--- src/rtl/divider_pkg.sv ---
// ============================================================================
// Module : divider_pkg
// Brief  : Shared FSM state encoding and default width for the signed divider.
// Rev    : 1.0  initial release
// ============================================================================
`default_nettype none

package divider_pkg;

    localparam int DEFAULT_WIDTH = 8;

    typedef enum logic [2:0] {
        IDLE  = 3'd0,
        CHECK = 3'd1,
        ITER  = 3'd2,
        FIX   = 3'd3,
        DONE  = 3'd4
    } div_state_t;

endpackage

`default_nettype wire

--- src/rtl/div_step.sv ---
// ============================================================================
// Module : div_step
// Brief  : One combinational restoring-division step on unsigned magnitudes.
// Rev    : 1.0  initial release
// ============================================================================
`default_nettype none

module div_step #(
    parameter int N = 8
) (
    input  logic [N:0]   rem_in,
    input  logic         dvd_bit,
    input  logic [N-1:0] divisor,
    output logic [N:0]   rem_out,
    output logic         q_bit
);

    logic [N+1:0] shifted;
    logic [N+1:0] diff;

    // The partial remainder stays below the divisor, so the shifted value never
    // reaches bit N+1; the top bit of the difference is therefore its sign.
    assign shifted = {rem_in, dvd_bit};
    assign diff    = shifted - {2'b00, divisor};
    assign q_bit   = ~diff[N+1];
    assign rem_out = q_bit ? diff[N:0] : shifted[N:0];

endmodule

`default_nettype wire

--- src/rtl/signed_divider.sv ---
// ============================================================================
// Module : signed_divider
// Brief  : Sequential 2N/N two's-complement divider, restoring, one bit/cycle.
// Rev    : 1.0  initial release
// ============================================================================
`default_nettype none

module signed_divider
    import divider_pkg::*;
#(
    parameter int N = DEFAULT_WIDTH
) (
    input  logic           clk,
    input  logic           rst,
    input  logic           start,
    input  logic [2*N-1:0] dividend,
    input  logic [N-1:0]   divisor,
    output logic [N-1:0]   quotient,
    output logic [N-1:0]   remainder,
    output logic           busy,
    output logic           done,
    output logic           div_by_zero,
    output logic           overflow
);

    localparam int CW = (N > 1) ? $clog2(N) : 1;
    localparam logic [CW-1:0] LAST = CW'(N - 1);

    div_state_t state, next_state;

    logic [CW-1:0]  cnt;
    logic           dvd_neg;
    logic           dvs_neg;
    logic [N-1:0]   dvs_mag;
    logic [N-1:0]   dvd_low_raw;
    logic [N:0]     prem;
    logic [N-1:0]   low_sr;
    logic [N-1:0]   qmag;

    logic [2*N-1:0] dvd_abs;
    logic [N-1:0]   dvs_abs;
    logic [N:0]     step_rem;
    logic           step_q;
    logic           q_neg;
    logic           q_ovf;

    // Negating the most negative value wraps to itself, which is the correct
    // unsigned magnitude at this width.
    assign dvd_abs = dividend[2*N-1] ? (~dividend + 1'b1) : dividend;
    assign dvs_abs = divisor[N-1]    ? (~divisor + 1'b1)  : divisor;

    assign q_neg = dvd_neg ^ dvs_neg;
    assign q_ovf = q_neg ? (qmag[N-1] & (|qmag[N-2:0])) : qmag[N-1];

    div_step #(.N(N)) u_step (
        .rem_in  (prem),
        .dvd_bit (low_sr[N-1]),
        .divisor (dvs_mag),
        .rem_out (step_rem),
        .q_bit   (step_q)
    );

    always_ff @(posedge clk or posedge rst) begin
        if (rst) begin
            state <= IDLE;
        end else begin
            state <= next_state;
        end
    end

    always_comb begin
        next_state = state;
        unique case (state)
            IDLE:    if (start) next_state = CHECK;
            CHECK:   begin
                if ((dvs_mag == '0) || (prem[N-1:0] >= dvs_mag)) begin
                    next_state = DONE;
                end else begin
                    next_state = ITER;
                end
            end
            ITER:    if (cnt == LAST) next_state = FIX;
            FIX:     next_state = DONE;
            DONE:    next_state = IDLE;
            default: next_state = IDLE;
        endcase
    end

    always_ff @(posedge clk or posedge rst) begin
        if (rst) begin
            cnt         <= '0;
            dvd_neg     <= 1'b0;
            dvs_neg     <= 1'b0;
            dvs_mag     <= '0;
            dvd_low_raw <= '0;
            prem        <= '0;
            low_sr      <= '0;
            qmag        <= '0;
            quotient    <= '0;
            remainder   <= '0;
            busy        <= 1'b0;
            done        <= 1'b0;
            div_by_zero <= 1'b0;
            overflow    <= 1'b0;
        end else begin
            done <= 1'b0;
            unique case (state)
                IDLE: begin
                    if (start) begin
                        dvd_neg     <= dividend[2*N-1];
                        dvs_neg     <= divisor[N-1];
                        dvs_mag     <= dvs_abs;
                        dvd_low_raw <= dividend[N-1:0];
                        prem        <= {1'b0, dvd_abs[2*N-1:N]};
                        low_sr      <= dvd_abs[N-1:0];
                        busy        <= 1'b1;
                    end
                end
                CHECK: begin
                    cnt <= '0;
                    if (dvs_mag == '0) begin
                        div_by_zero <= 1'b1;
                        overflow    <= 1'b0;
                        quotient    <= '0;
                        remainder   <= dvd_low_raw;
                    end else if (prem[N-1:0] >= dvs_mag) begin
                        div_by_zero <= 1'b0;
                        overflow    <= 1'b1;
                        quotient    <= '0;
                        remainder   <= '0;
                    end
                end
                ITER: begin
                    prem   <= step_rem;
                    qmag   <= {qmag[N-2:0], step_q};
                    low_sr <= {low_sr[N-2:0], 1'b0};
                    cnt    <= (cnt == LAST) ? '0 : cnt + 1'b1;
                end
                FIX: begin
                    div_by_zero <= 1'b0;
                    if (q_ovf) begin
                        overflow  <= 1'b1;
                        quotient  <= '0;
                        remainder <= '0;
                    end else begin
                        overflow  <= 1'b0;
                        quotient  <= q_neg   ? (~qmag + 1'b1) : qmag;
                        remainder <= dvd_neg ? (~prem[N-1:0] + 1'b1) : prem[N-1:0];
                    end
                end
                DONE: begin
                    done <= 1'b1;
                    busy <= 1'b0;
                end
                default: ;
            endcase
        end
    end

endmodule

`default_nettype wire
--- config.mk ---
export PLATFORM = asap7
export DESIGN_NAME = signed_divider
export DESIGN_NICKNAME = d
export VERILOG_FILES = /design/src/rtl/divider_pkg.sv /design/src/rtl/div_step.sv /design/src/rtl/signed_divider.sv
export SDC_FILE = /design/constraint.sdc
export NUM_CORES = 1
export LEC_CHECK = 0
export BUFFER_PORTS_ARGS = -buffer_cell BUFx4_ASAP7_75t_R
export CORE_MARGIN = 1
export CORE_UTILIZATION = 30
export CORNER = BC
export DETAILED_ROUTE_END_ITERATION = 7
export SLEW_MARGIN = 10
export SYNTH_ARGS = -nofsm -noshare
export SYNTH_HDL_FRONTEND = slang
export SYNTH_SLANG_ARGS = --single-unit
--- constraint.sdc ---
# times in ps, capacitances in fF
create_clock -name clk -period 350 [get_ports clk]
set_input_delay 0 -clock clk [delete_from_list [all_inputs] [get_ports clk]]
set_output_delay 0 -clock clk [all_outputs]
set_load 0.5 [all_outputs]
# Word-level counts from Yosys, hierarchy flattened
# Cells that the tools add are included.
# totals
register_bits	69
in_bits	27
output_inout_bits	20
word_cells	83
# classes
addsub	6
order_cmp	1
eq_ne	8
mux	33
bitwise	7
n_reduce_logical	13
# ops
cell	count
two-way mux 8 bit	9
case mux 8 bit (2 select lines)	3
adder 8 x 1 -> 8 bit (second input constant)	3
inverter 8 bit	3
two-way mux 9 bit	2
case mux 9 bit (2 select lines)	1
adder 16 x 1 -> 16 bit (second input constant)	1
two-way mux 16 bit	1
inverter 16 bit	1
two-way mux 3 bit	4
case mux 3 bit (4 select lines)	1
AND reduction 2 bit	5
subtractor 10 x 8 -> 10 bit	1
greater-or-equal comparator 8 bit	1
zero test 8 bit	1
two-way mux 1 bit	8
nonzero test 2 bit	4
OR reduction 7 bit	1
equality test 3 x 2 -> 1 bit (second input constant)	2
equality test 3 bit (second input constant)	2
case mux 1 bit (2 select lines)	3
case mux 3 bit (2 select lines)	1
!= test 2 bit (second input constant)	2
adder 3 x 1 -> 3 bit (second input constant)	1
7 further kinds	7

# Depth between registers and ports, before layout
# Gate-level depths: netlist of run 1.
# logic_depth
word_depth	5
ltp_mapped	11
depth_no_buf	10

# Modules after synthesis
# A second synthesis of run 1 with hierarchy kept.
# unflattened
cells_unflattened	486
area_unflattened_um2	68.439
# modules_own_cells
module	instances	cells_each	area_per_inst_um2	seq_area_each_um2
signed_divider	1	404	59.384	26.157
div_step	1	82	9.054	0.000

# Worst setup path before layout of run 1
# Ideal clock, no wire load.
# synth_timing
path_kind	register to register
startpoint	register dvs_mag[0]
endpoint	register prem[5]
setup_ps	14.7
t_arrival_ps	236.3
required_time_ps	335.3
path_slack_ps	99.1
stages_incl_launch_ff	11
n_path_buf	1
synth_period_minus_slack_ps	250.9
path_cell_list	DFFASRHQNx1 INVx1 AND2x2 FAx1 MAJx2 NAND3x1 AO221x2 NAND3x2 BUFx6f OA211x2 OA22x2
# synth_between
elab_chain_cells	3
# synth_rtl
item	line_no	text
from (decl)	signed_divider.sv:34	logic [N-1:0] dvs_mag;
from (signal assigned)	signed_divider.sv:112	dvs_mag <= dvs_abs;
subtractor 10 x 8 -> 10 bit	div_step.sv:24	assign diff = shifted - {2'b00, divisor};
two-way mux 9 bit	div_step.sv:26	assign rem_out = q_bit ? diff[N:0] : shifted[N:0];
case mux 9 bit (2 select lines)	signed_divider.sv:107	unique case (state)
to (signal assigned)	signed_divider.sv:114	prem <= {1'b0, dvd_abs[2*N-1:N]};
to (signal assigned)	signed_divider.sv:134	prem <= step_rem;
to (decl)	signed_divider.sv:36	logic [N:0] prem;
# Every way passes these cells.
# A chain may end at the register's enable or synchronous reset.

# Worst setup path in the final report of run 1
# layout_timing
startpoint	register dvs_mag[0]
endpoint	register prem[3]
# The elaborated chain is that of the path after synthesis.

==> results of run 1 <==
==> registers in the layout (all words and copies together) (netlist names) <==
name	flops
busy	1
cnt	3
low_sr	8
overflow	1
div_by_zero	1
dvd_low_raw	8
done	1
dvs_mag	8
qmag	8
dvd_neg	1
dvs_neg	1
quotient	8
state	3
remainder	8
prem	9
==> cells by family (layout without fill, tap and decap cells) <==
family                     Yosys count  count (layout)  share of synthesized area [%]
DFF                                 69              69                           38.5
xor gates and xnor gates            37              37                           8.77
AOI/OAI and AO/OA                  162             162                           27.7
buffers and inverters               79             169                           6.76
adders and majority gates            5               5                           1.07
other                                1              69                         0.0644
and+or+nand+nor                    124             124                           17.2
==> worst paths after layout <==
kind | start | endpoint | slack, ps
max in group asynchronous | rst | prem[3]$_DFFE_PP0P_ | 297
min reg2reg | low_sr[3]$_DFFE_PP0P_ | low_sr[3]$_DFFE_PP0P_ | 38
max | dvs_mag[0]$_DFFE_PP0P_ | prem[3]$_DFFE_PP0P_ | 71
min in group asynchronous | rst | quotient[2]$_DFFE_PP0P_ | 3
min | divisor[7] | dvs_mag[5]$_DFFE_PP0P_ | 2
max reg2reg | dvs_mag[0]$_DFFE_PP0P_ | prem[3]$_DFFE_PP0P_ | 71
==> area by class of cell <==
type                       instances  area [sq um]
fill                            1089           141
multi-input combinational        328          37.2
sequential                        69          26.2
timing repair buffer             103          8.95
tap                              110          3.21
tie                               69          3.02
inverter                          52          2.33
clock buffer                      13          1.47
clock inverter                     1        0.0729
==> layout by cell type (no fill, tap or decap), drive strengths merged <==
cell	synthesis	routed
AND5	1	1
OA211	6	6
FA	1	1
AOI221	2	2
OR5	4	4
NAND3	4	4
AO32	7	7
DFFASRHQN	69	69
XOR2	7	7
AND3	15	15
XNOR2	30	30
AND2	22	22
INV	52	53
NOR3	1	1
AOI22	3	3
OAI21	17	17
AO222	1	1
TIEHI	1	69
OR4	2	2
AO221	2	2
NOR2	7	7
AO22	16	16
AOI211	5	5
OR3	30	30
AO21	22	22
BUF	27	116
OA21	52	52
AOI21	16	16
OR2	6	6
OA22	4	4
MAJ	4	4
NAND2	27	27
AND4	5	5
OAI22	9	9
==> worst register-to-register path, delay by kind of cell (launching register included) <==
| family | cells | stage delay (ps) |
|---|---|---|
| xor+xnor | 1 | 20 |
| flops | 1 | 44 |
| fa+ha+maj | 2 | 49 |
| compound gates | 2 | 46 |
| simple gates | 4 | 89 |
| buf+inv | 1 | 17 |
==> power groups by stage <==
| stage | Clock, mW | Combinational, mW | Sequential [mW] |
|---|---|---|---|
| 6_report | 0.204 | 1.28 | 0.641 |
| 2_1_floorplan | 0 | 1.15 | 0.595 |
| 5_1_grt | 0.216 | 1.34 | 0.652 |
| 3_3_place_gp | 0 | 1.24 | 0.646 |
| 3_5_place_dp | 0 | 1.25 | 0.649 |
| 4_1_cts | 0.206 | 1.28 | 0.641 |
==> cells in the mapped netlist (2+ instances only) <==
library cell and instances:
AND2x2 22, AND3x1 15, AND4x1 5, AO21x1 22, AO22x1 16, AO32x1 7, AOI211x1 5, AOI21x1 16
AOI221x1 2, AOI22x1 3, BUFx2 20, BUFx3 3, BUFx6f 3, DFFASRHQNx1 69, INVx1 49, INVx2 3
MAJx2 4, NAND2x1 27, NAND3x1 3, NOR2x1 6, OA211x2 6, OA21x2 52, OA22x2 4, OAI21x1 17
OAI22x1 9, OR2x2 6, OR3x1 28, OR3x2 2, OR4x1 2, OR5x1 4, XNOR2x1 2, XNOR2x2 28
XOR2x2 7
==> repair_timing <==
action,CTS,global route
endpoints found under the hold margin,29,1
setup endpoints to repair,0,0
hold buffers,49,1
==> metal layers <==
| layer | GRT usage (%) | vias up | share of wire [%] |
|---|---|---|---|
| M7 | 0 | - | 0 |
| M6 | 0 | 0 | 0 |
| M1 | - | 1901 | - |
| M5 | 1.86 | 0 | 2.5 |
| M4 | 1.51 | 42 | 6.5 |
| M3 | 13.0 | 228 | 51 |
| M2 | 14.1 | 2861 | 39 |
==> impl_metrics.env, run 1 <==
export IMPL_synth_top_area_share_pct=38.5
export IMPL_maxSlewViolCount=0
export IMPL_wl_m2_microns=559
export IMPL_place_gp_congestion=0.568
export IMPL_cts_resized=0
export IMPL_postCtsSetupBuffers=0
export IMPL_floorplan_initialDensity_pct=30.5
export IMPL_grt_overflow=0
export IMPL_grt_first_pass_wirelength_microns=2320
export IMPL_syn_avg_cell_area_sq_um=0.142
export IMPL_timing_hold_ws_ps=1.60
export IMPL_fp_dieW_microns=17.1
export IMPL_yosys_cell_types_count=43
export IMPL_setup_slack_ps=71.5
export IMPL_finalSetupViolations=0
export IMPL_ant_nets=0
export IMPL_min_period_over_period_pct=79.6
export IMPL_layout_nets=660
export IMPL_maxCapViolCount=0
export IMPL_max_slew_worst_pin_slew_ps=240
export IMPL_dr_pass1_iters=4
export IMPL_crit_path_frequent_cell="AND2x2"
export IMPL_placed_area_sq_um=77.2
export IMPL_netlist_top_cells_area="DFFASRHQNx1 (38%), OA21x2 (7.8%), XNOR2x2 (6.6%)"
export IMPL_synthArstFlopShare_pct=100
export IMPL_wire_per_inst_microns=1.90
export IMPL_via_count=5032
export IMPL_path_clk_slew_ps=17
export IMPL_arrival_ps=313
export IMPL_rsz0062_at_grt="false"
export IMPL_instances_no_fill=745
export IMPL_num_rows=55
export IMPL_die_area_sq_um=291
export IMPL_finalClockSkew_ps=3.47
export IMPL_max_stage_delay_ps=44
export IMPL_crit_required_ps=384
export IMPL_switching_share_pct=39.3
export IMPL_synthesis_area_sq_um=68.0
export IMPL_power_internal_mw=1.29
export IMPL_io_buffers=46
export IMPL_cp_num_cells=10
export IMPL_tritoncts_num_buffers=9
export IMPL_ios=47
export IMPL_drtIter0Drc=109
export IMPL_tns_ps=0
export IMPL_grt_usage_pct=6.27
export IMPL_yosysWarnings=1
export IMPL_crit_family="simple AND/OR/NAND/NOR gates"
export IMPL_drc=0
export IMPL_place_ws_ps=76.0
export IMPL_synthesis_instances=477
export IMPL_grt_pass1_vias=4843
export IMPL_area_delta_synth_final_pct=21.2
export IMPL_grt_max_degree=70
export IMPL_cts_sink_count=69
export IMPL_path_max_fanout=16
export IMPL_clock_tree_root_cell="BUFx4"
export IMPL_wl_m3_microns=730
export IMPL_via_per_inst=6.75
export IMPL_hold_class="in -> reg"
export IMPL_p_switching_mw=0.833
export IMPL_power_frac_seq_pct=30.2
export IMPL_wl_microns=1420
export IMPL_cts_htree_levels=3
export IMPL_cts_max_path_buffers=2
export IMPL_synth_top_cell_by_area="DFFASRHQNx1"
export IMPL_power_density_nw_per_um2=25800
export IMPL_status="finished clean"
export IMPL_slowest_stage="DFFASRHQNx1"
export IMPL_ys_flop_type="DFFASRHQNx1"
export IMPL_cts_tree="done"
export IMPL_crit_path_start_kind="flop"
export IMPL_drive_above_1_share_pct=40.3
export IMPL_p_total_mw=2.12
export IMPL_critPathBufInv=1
export IMPL_peakVddDrop_mv=5.84
export IMPL_core_sq_um=223
export IMPL_p_leak_nw=43.7
export IMPL_insertion_delay_ps=48
export IMPL_relSlewSlack_pct=25.1
export IMPL_min_path_cells=5
export IMPL_path_class="reg -> reg"
export IMPL_ys_seq_elements=69
export IMPL_synth_seq_area_share_pct=38.5
export IMPL_fin_area_sq_um=82.4
export IMPL_fin_util_pct=37.0
export IMPL_worst_r2r_cell_count=10
export IMPL_hold_viol=0
export IMPL_dp_hpwl_microns=1040
export IMPL_power_frac_comb_pct=60.2
export IMPL_min_period_ps=279
export IMPL_dp_cells=681
export IMPL_crit_path_cell_trace="INVx1 -> AND2x2 -> FAx1 -> MAJx2 -> NAND3x1 -> AO221x2 -> NAND3x2 -> AND2x2 -> XNOR2x2 -> OA21x2"
export IMPL_antenna_cells=0
export IMPL_clock_power_share_pct=9.6
export IMPL_die_h_microns=17.1
export IMPL_critPathCaptureType="flop"
export IMPL_wl_m4_microns=92
export IMPL_fmax_mhz=3590
No activity file was read; power rests on OpenSTA's default activity.
==> inputs of run 2 (changes only) <==
==> constraint.sdc (replaced) <==
# times in ps, capacitances in fF
create_clock -name clk -period 290 [get_ports clk]
set_input_delay 0 -clock clk [delete_from_list [all_inputs] [get_ports clk]]
set_output_delay 0 -clock clk [all_outputs]
set_load 0.5 [all_outputs]
==> impl_metrics.env, run 2 (synthesized netlist as in run 1, its figures left out) <==
export IMPL_core_sq_um=223
export IMPL_via_count=5051
export IMPL_layout_common_cells="DFFASRHQNx1 (69), TIEHIx1 (69), BUFx4 (55)"
export IMPL_tritoncts_num_buffers=9
export IMPL_finalSetupViolations=0
export IMPL_fin_area_sq_um=84.1
export IMPL_min_path_cells=5
export IMPL_fp_dieW_microns=17.1
export IMPL_crit_required_ps=325
export IMPL_critPathCaptureType="flop"
export IMPL_rsz0062_at_grt="false"
export IMPL_tns_ps=0
export IMPL_path_class="reg -> reg"
export IMPL_setup_slack_ps=18.8
export IMPL_path_max_fanout=16
export IMPL_ant_nets=0
export IMPL_wire_per_inst_microns=1.88
export IMPL_grt_pass1_vias=4796
export IMPL_hold_buffers=51
export IMPL_finalClockSkew_ps=2.90
export IMPL_fin_util_pct=37.7
export IMPL_postCtsSetupBuffers=0
export IMPL_p_total_mw=2.64
export IMPL_via_per_inst=6.62
export IMPL_layout_nets=676
export IMPL_fmax_mhz=3690
export IMPL_wl_m4_microns=95
export IMPL_dp_cells=693
export IMPL_die_area_sq_um=291
export IMPL_min_period_ps=271
export IMPL_cts_sink_count=69
export IMPL_grt_first_pass_wirelength_microns=2300
export IMPL_hold_class="in -> reg"
export IMPL_cts_resized=0
export IMPL_clock_tree_root_cell="BUFx4"
export IMPL_insertion_delay_ps=48
export IMPL_grt_usage_pct=6.26
export IMPL_drc=0
export IMPL_peakVddDrop_mv=7.26
export IMPL_crit_path_start_kind="flop"
export IMPL_antenna_cells=0
export IMPL_relSlewSlack_pct=43.7
export IMPL_io_buffers=46
export IMPL_wl_m2_microns=559
export IMPL_grt_overflow=0
export IMPL_wl_m3_microns=748
export IMPL_dp_hpwl_microns=1040
export IMPL_cts_tree="done"
export IMPL_max_slew_worst_pin_slew_ps=180
export IMPL_maxSlewViolCount=0
export IMPL_drtIter0Drc=97
export IMPL_place_ws_ps=22.4
export IMPL_cts_htree_levels=3
export IMPL_timing_hold_ws_ps=1.83
export IMPL_cts_max_path_buffers=2
export IMPL_p_leak_nw=45.3
export IMPL_maxCapViolCount=0
export IMPL_worst_r2r_cell_count=8
export IMPL_place_gp_congestion=0.575
export IMPL_path_clk_slew_ps=18
export IMPL_fillers=1082
export IMPL_area_delta_synth_final_pct=23.8
export IMPL_dr_pass1_iters=4
export IMPL_die_h_microns=17.1
export IMPL_wl_microns=1440
export IMPL_status="finished clean"
export IMPL_top_register="prem"
export IMPL_drive_above_1_share_pct=42.0
export IMPL_grt_max_degree=70
export IMPL_placed_area_sq_um=78.3
export IMPL_arrival_ps=306
export IMPL_largest_register_ffs=9
export IMPL_power_density_nw_per_um2=31400
export IMPL_num_rows=55
export IMPL_instances_no_fill=763
export IMPL_hold_viol=0
export IMPL_min_period_over_period_pct=93.5
export IMPL_ios=47
export IMPL_floorplan_initialDensity_pct=30.5
==> run 2: cell count changes in the layout (fill, tap and decap cells not counted) <==
cell,change
BUFx2,+2
INVx3,+1
INVx4,+1
BUFx3,+11
BUFx12,+1
BUFx6f,+1
INVx5,+1
==> run 2: final timing paths <==
check                                            from                 endpoint  slack, ps
worst min-delay path                      dividend[1]    low_sr[1]$_DFFE_PP0P_          2
worst min register to register  low_sr[5]$_DFFE_PP0P_    low_sr[5]$_DFFE_PP0P_         38
max in group asynchronous                         rst    low_sr[6]$_DFFE_PP0P_        230
worst max-delay path              prem[3]$_DFFE_PP0P_      prem[7]$_DFFE_PP0P_         19
min in group asynchronous                         rst  quotient[2]$_DFFE_PP0P_         13
worst max register to register    prem[3]$_DFFE_PP0P_      prem[7]$_DFFE_PP0P_         19
==> run 2: cell type report <==
class                      instances  area, sq um  share of cell area [%]
clock inverter                     4        0.335                   0.399
timing repair buffer             119         10.4                    12.3
tie                               69         3.02                    3.59
sequential                        69         26.2                    31.1
multi-input combinational        328         37.2                    44.2
tap                              110         3.21                    3.81
inverter                          52         2.33                    2.77
clock buffer                      12         1.56                    1.85
==> run 2: per-layer routing <==
| layer | GRT usage, % | vias to the layer above | part of all wire (%) |
|---|---|---|---|
| M1 | - | 1934 | - |
| M2 | 13.7 | 2884 | 39 |
| M3 | 13.2 | 198 | 52 |
| M4 | 1.77 | 35 | 6.6 |
| M5 | 1.82 | 0 | 2.5 |
| M6 | 0 | 0 | 0 |
| M7 | 0 | - | 0 |
==> run 2: where the power goes <==
part / switching, mW / total (mW) / internal (mW)
Combinational: 0.740 / 1.62 / 0.878
Sequential: 0.153 / 0.738 / 0.585
Clock: 0.139 / 0.283 / 0.144
Total: 1.03 / 2.64 / 1.61
==> run 2: worst max-delay path, cell delays in order (launching register included) <==
cell and delay, ps:
DFFASRHQNx1 64, INVx1 24, OA211x2 36, AOI211x1 18
AO221x2 32, NAND3x2 22, OR3x1 26, OA211x2 28
OAI21x1 6
==> inputs of run 3 (changes only) <==
--- a/config.mk
+++ b/config.mk
@@ -10,6 +10,7 @@
 export CORE_UTILIZATION = 30
 export CORNER = BC
 export DETAILED_ROUTE_END_ITERATION = 7
+export RECOVER_POWER = 25
 export SLEW_MARGIN = 10
 export SYNTH_ARGS = -nofsm -noshare
 export SYNTH_HDL_FRONTEND = slang
==> impl_metrics.env, run 3 (synthesized netlist as in run 1, its figures left out) <==
export IMPL_status="finished clean"
export IMPL_worst_r2r_cell_count=8
export IMPL_rsz0062_at_grt="false"
export IMPL_crit_family="compound AO/OA/AOI/OAI gates"
export IMPL_grt_overflow=0
export IMPL_hold_class="in -> reg"
export IMPL_ios=47
export IMPL_die_h_microns=17.1
export IMPL_fillers=1081
export IMPL_max_stage_delay_ps=64
export IMPL_grt_pass1_vias=4796
export IMPL_max_slew_worst_pin_slew_ps=246
export IMPL_fp_dieW_microns=17.1
export IMPL_place_gp_congestion=0.575
export IMPL_ant_nets=0
export IMPL_hold_end="low_sr[1]$_DFFE_PP0P_"
export IMPL_drtIter0Drc=97
export IMPL_worst_r2r_setup_slack_ps=19
export IMPL_power_density_nw_per_um2=31400
export IMPL_insertion_delay_ps=48
export IMPL_p_leak_nw=45.3
export IMPL_drc=0
export IMPL_grt_usage_pct=6.26
export IMPL_hold_viol=0
export IMPL_min_period_ps=271
export IMPL_finalSetupViolations=0
export IMPL_min_period_over_period_pct=93.5
export IMPL_finalClockSkew_ps=2.90
export IMPL_wl_microns=1440
export IMPL_maxCapViolCount=0
export IMPL_hold_buffers=51
export IMPL_dp_hpwl_microns=1040
export IMPL_grt_max_degree=70
export IMPL_min_from="dividend[1]"
export IMPL_dr_pass1_iters=4
export IMPL_postCtsSetupBuffers=0
export IMPL_wire_per_inst_microns=1.88
export IMPL_cts_htree_levels=3
export IMPL_grt_first_pass_wirelength_microns=2300
export IMPL_die_area_sq_um=291
export IMPL_crit_required_ps=325
export IMPL_cts_sink_count=69
export IMPL_path_class="reg -> reg"
export IMPL_largest_register_ffs=9
export IMPL_critPathBufInv=1
export IMPL_cts_max_path_buffers=2
export IMPL_path_max_fanout=16
export IMPL_min_path_cells=5
export IMPL_relSlewSlack_pct=23.1
export IMPL_wl_m3_microns=748
export IMPL_via_per_inst=6.62
export IMPL_io_buffers=46
export IMPL_layout_common_cells="DFFASRHQNx1 (69), TIEHIx1 (69), BUFx4 (55), BUFx2 (55), OA21x2 (52)"
export IMPL_top_register="prem"
export IMPL_fin_area_sq_um=84.1
export IMPL_area_delta_synth_final_pct=23.8
export IMPL_r2r_end="prem[7]$_DFFE_PP0P_"
export IMPL_antenna_cells=0
export IMPL_tritoncts_num_buffers=9
export IMPL_crit_path_start_kind="flop"
export IMPL_crit_path_cell_trace="INVx1 -> OA211x2 -> AOI211x1 -> AO221x2 -> NAND3x2 -> OR3x1 -> OA211x2 -> OAI21x1"
export IMPL_wl_m4_microns=95
export IMPL_path_clk_slew_ps=18
export IMPL_num_rows=55
export IMPL_maxSlewViolCount=0
export IMPL_clock_tree_root_cell="BUFx4"
export IMPL_slowest_stage="DFFASRHQNx1"
export IMPL_critPathCaptureType="flop"
export IMPL_via_count=5051
export IMPL_placed_area_sq_um=78.3
export IMPL_peakVddDrop_mv=7.26
export IMPL_arrival_ps=306
export IMPL_crit_path_frequent_cell="OA211x2"
export IMPL_floorplan_initialDensity_pct=30.5
export IMPL_core_sq_um=223
export IMPL_fmax_mhz=3690
export IMPL_layout_nets=676
export IMPL_drive_above_1_share_pct=42.0
export IMPL_cts_resized=0
export IMPL_r2r_start="prem[3]$_DFFE_PP0P_"
export IMPL_tns_ps=0
export IMPL_wl_m2_microns=559
export IMPL_cts_tree="done"
run 3: cell types whose count changed in the layout (fill, tap and decap cells not counted):
cell   change
BUFx2      +1
BUFx3      -1
run 3: area by class of cell:
cell class	count	area, sq um	share of cell area, %
clock buffer	12	1.56	1.85
clock inverter	4	0.335	0.399
inverter	52	2.33	2.77
multi-input combinational	328	37.2	44.2
sequential	69	26.2	31.1
tap	110	3.21	3.81
tie	69	3.02	3.59
timing repair buffer	119	10.3	12.3
run 3: how the worst max path moves through the flow:
stage	start	end	slack (ps)	cells after the start
after floorplan	dvs_mag[0]$_DFFE_PP0P_	prem[5]$_DFFE_PP0P_	39	10
after global placement	prem[3]$_DFFE_PP0P_	prem[3]$_DFFE_PP0P_	27	8
after detailed placement	prem[3]$_DFFE_PP0P_	prem[7]$_DFFE_PP0P_	22	8
after CTS	prem[3]$_DFFE_PP0P_	prem[7]$_DFFE_PP0P_	19	8
after global routing	prem[3]$_DFFE_PP0P_	prem[7]$_DFFE_PP0P_	10	8
final	prem[3]$_DFFE_PP0P_	prem[7]$_DFFE_PP0P_	19	8
run 3: metrics by stage:
stage                     total power [mW]  setup slack (ps)  std cells  hold slack (ps)  utilization [%]
final                                 2.64              18.8        763             1.83             37.7
after floorplan                       2.10              39.1        545             4.88                -
after detailed placement              2.33              22.4        693             23.8             35.1
after global routing                  2.74              9.77        763            0.471             37.7
after global placement                2.32              27.2        693             23.6             35.1
after CTS                             2.65              18.7        760            0.137             37.6
run 3: power breakdown:
group	leakage, nW	internal (mW)	switching [mW]	total, mW
clock network	1.54	0.144	0.139	0.283
logic	35.7	0.878	0.740	1.62
registers	8.03	0.586	0.153	0.739
run 3: per-layer routing:
metal	track usage (%)	part of all wire (%)	vias up
M4	1.77	6.6	35
M2	13.7	39	2884
M5	1.82	2.5	0
M3	13.2	52	198
M6	0	0	0
M1	-	-	1934
M7	0	0	-
run 3: worst register-to-register path: stages (launching register included):
cell and delay (ps):
DFFASRHQNx1 64, INVx1 24, OA211x2 36, AOI211x1 18
AO221x2 32, NAND3x2 22, OR3x1 28, OA211x2 28
OAI21x1 6
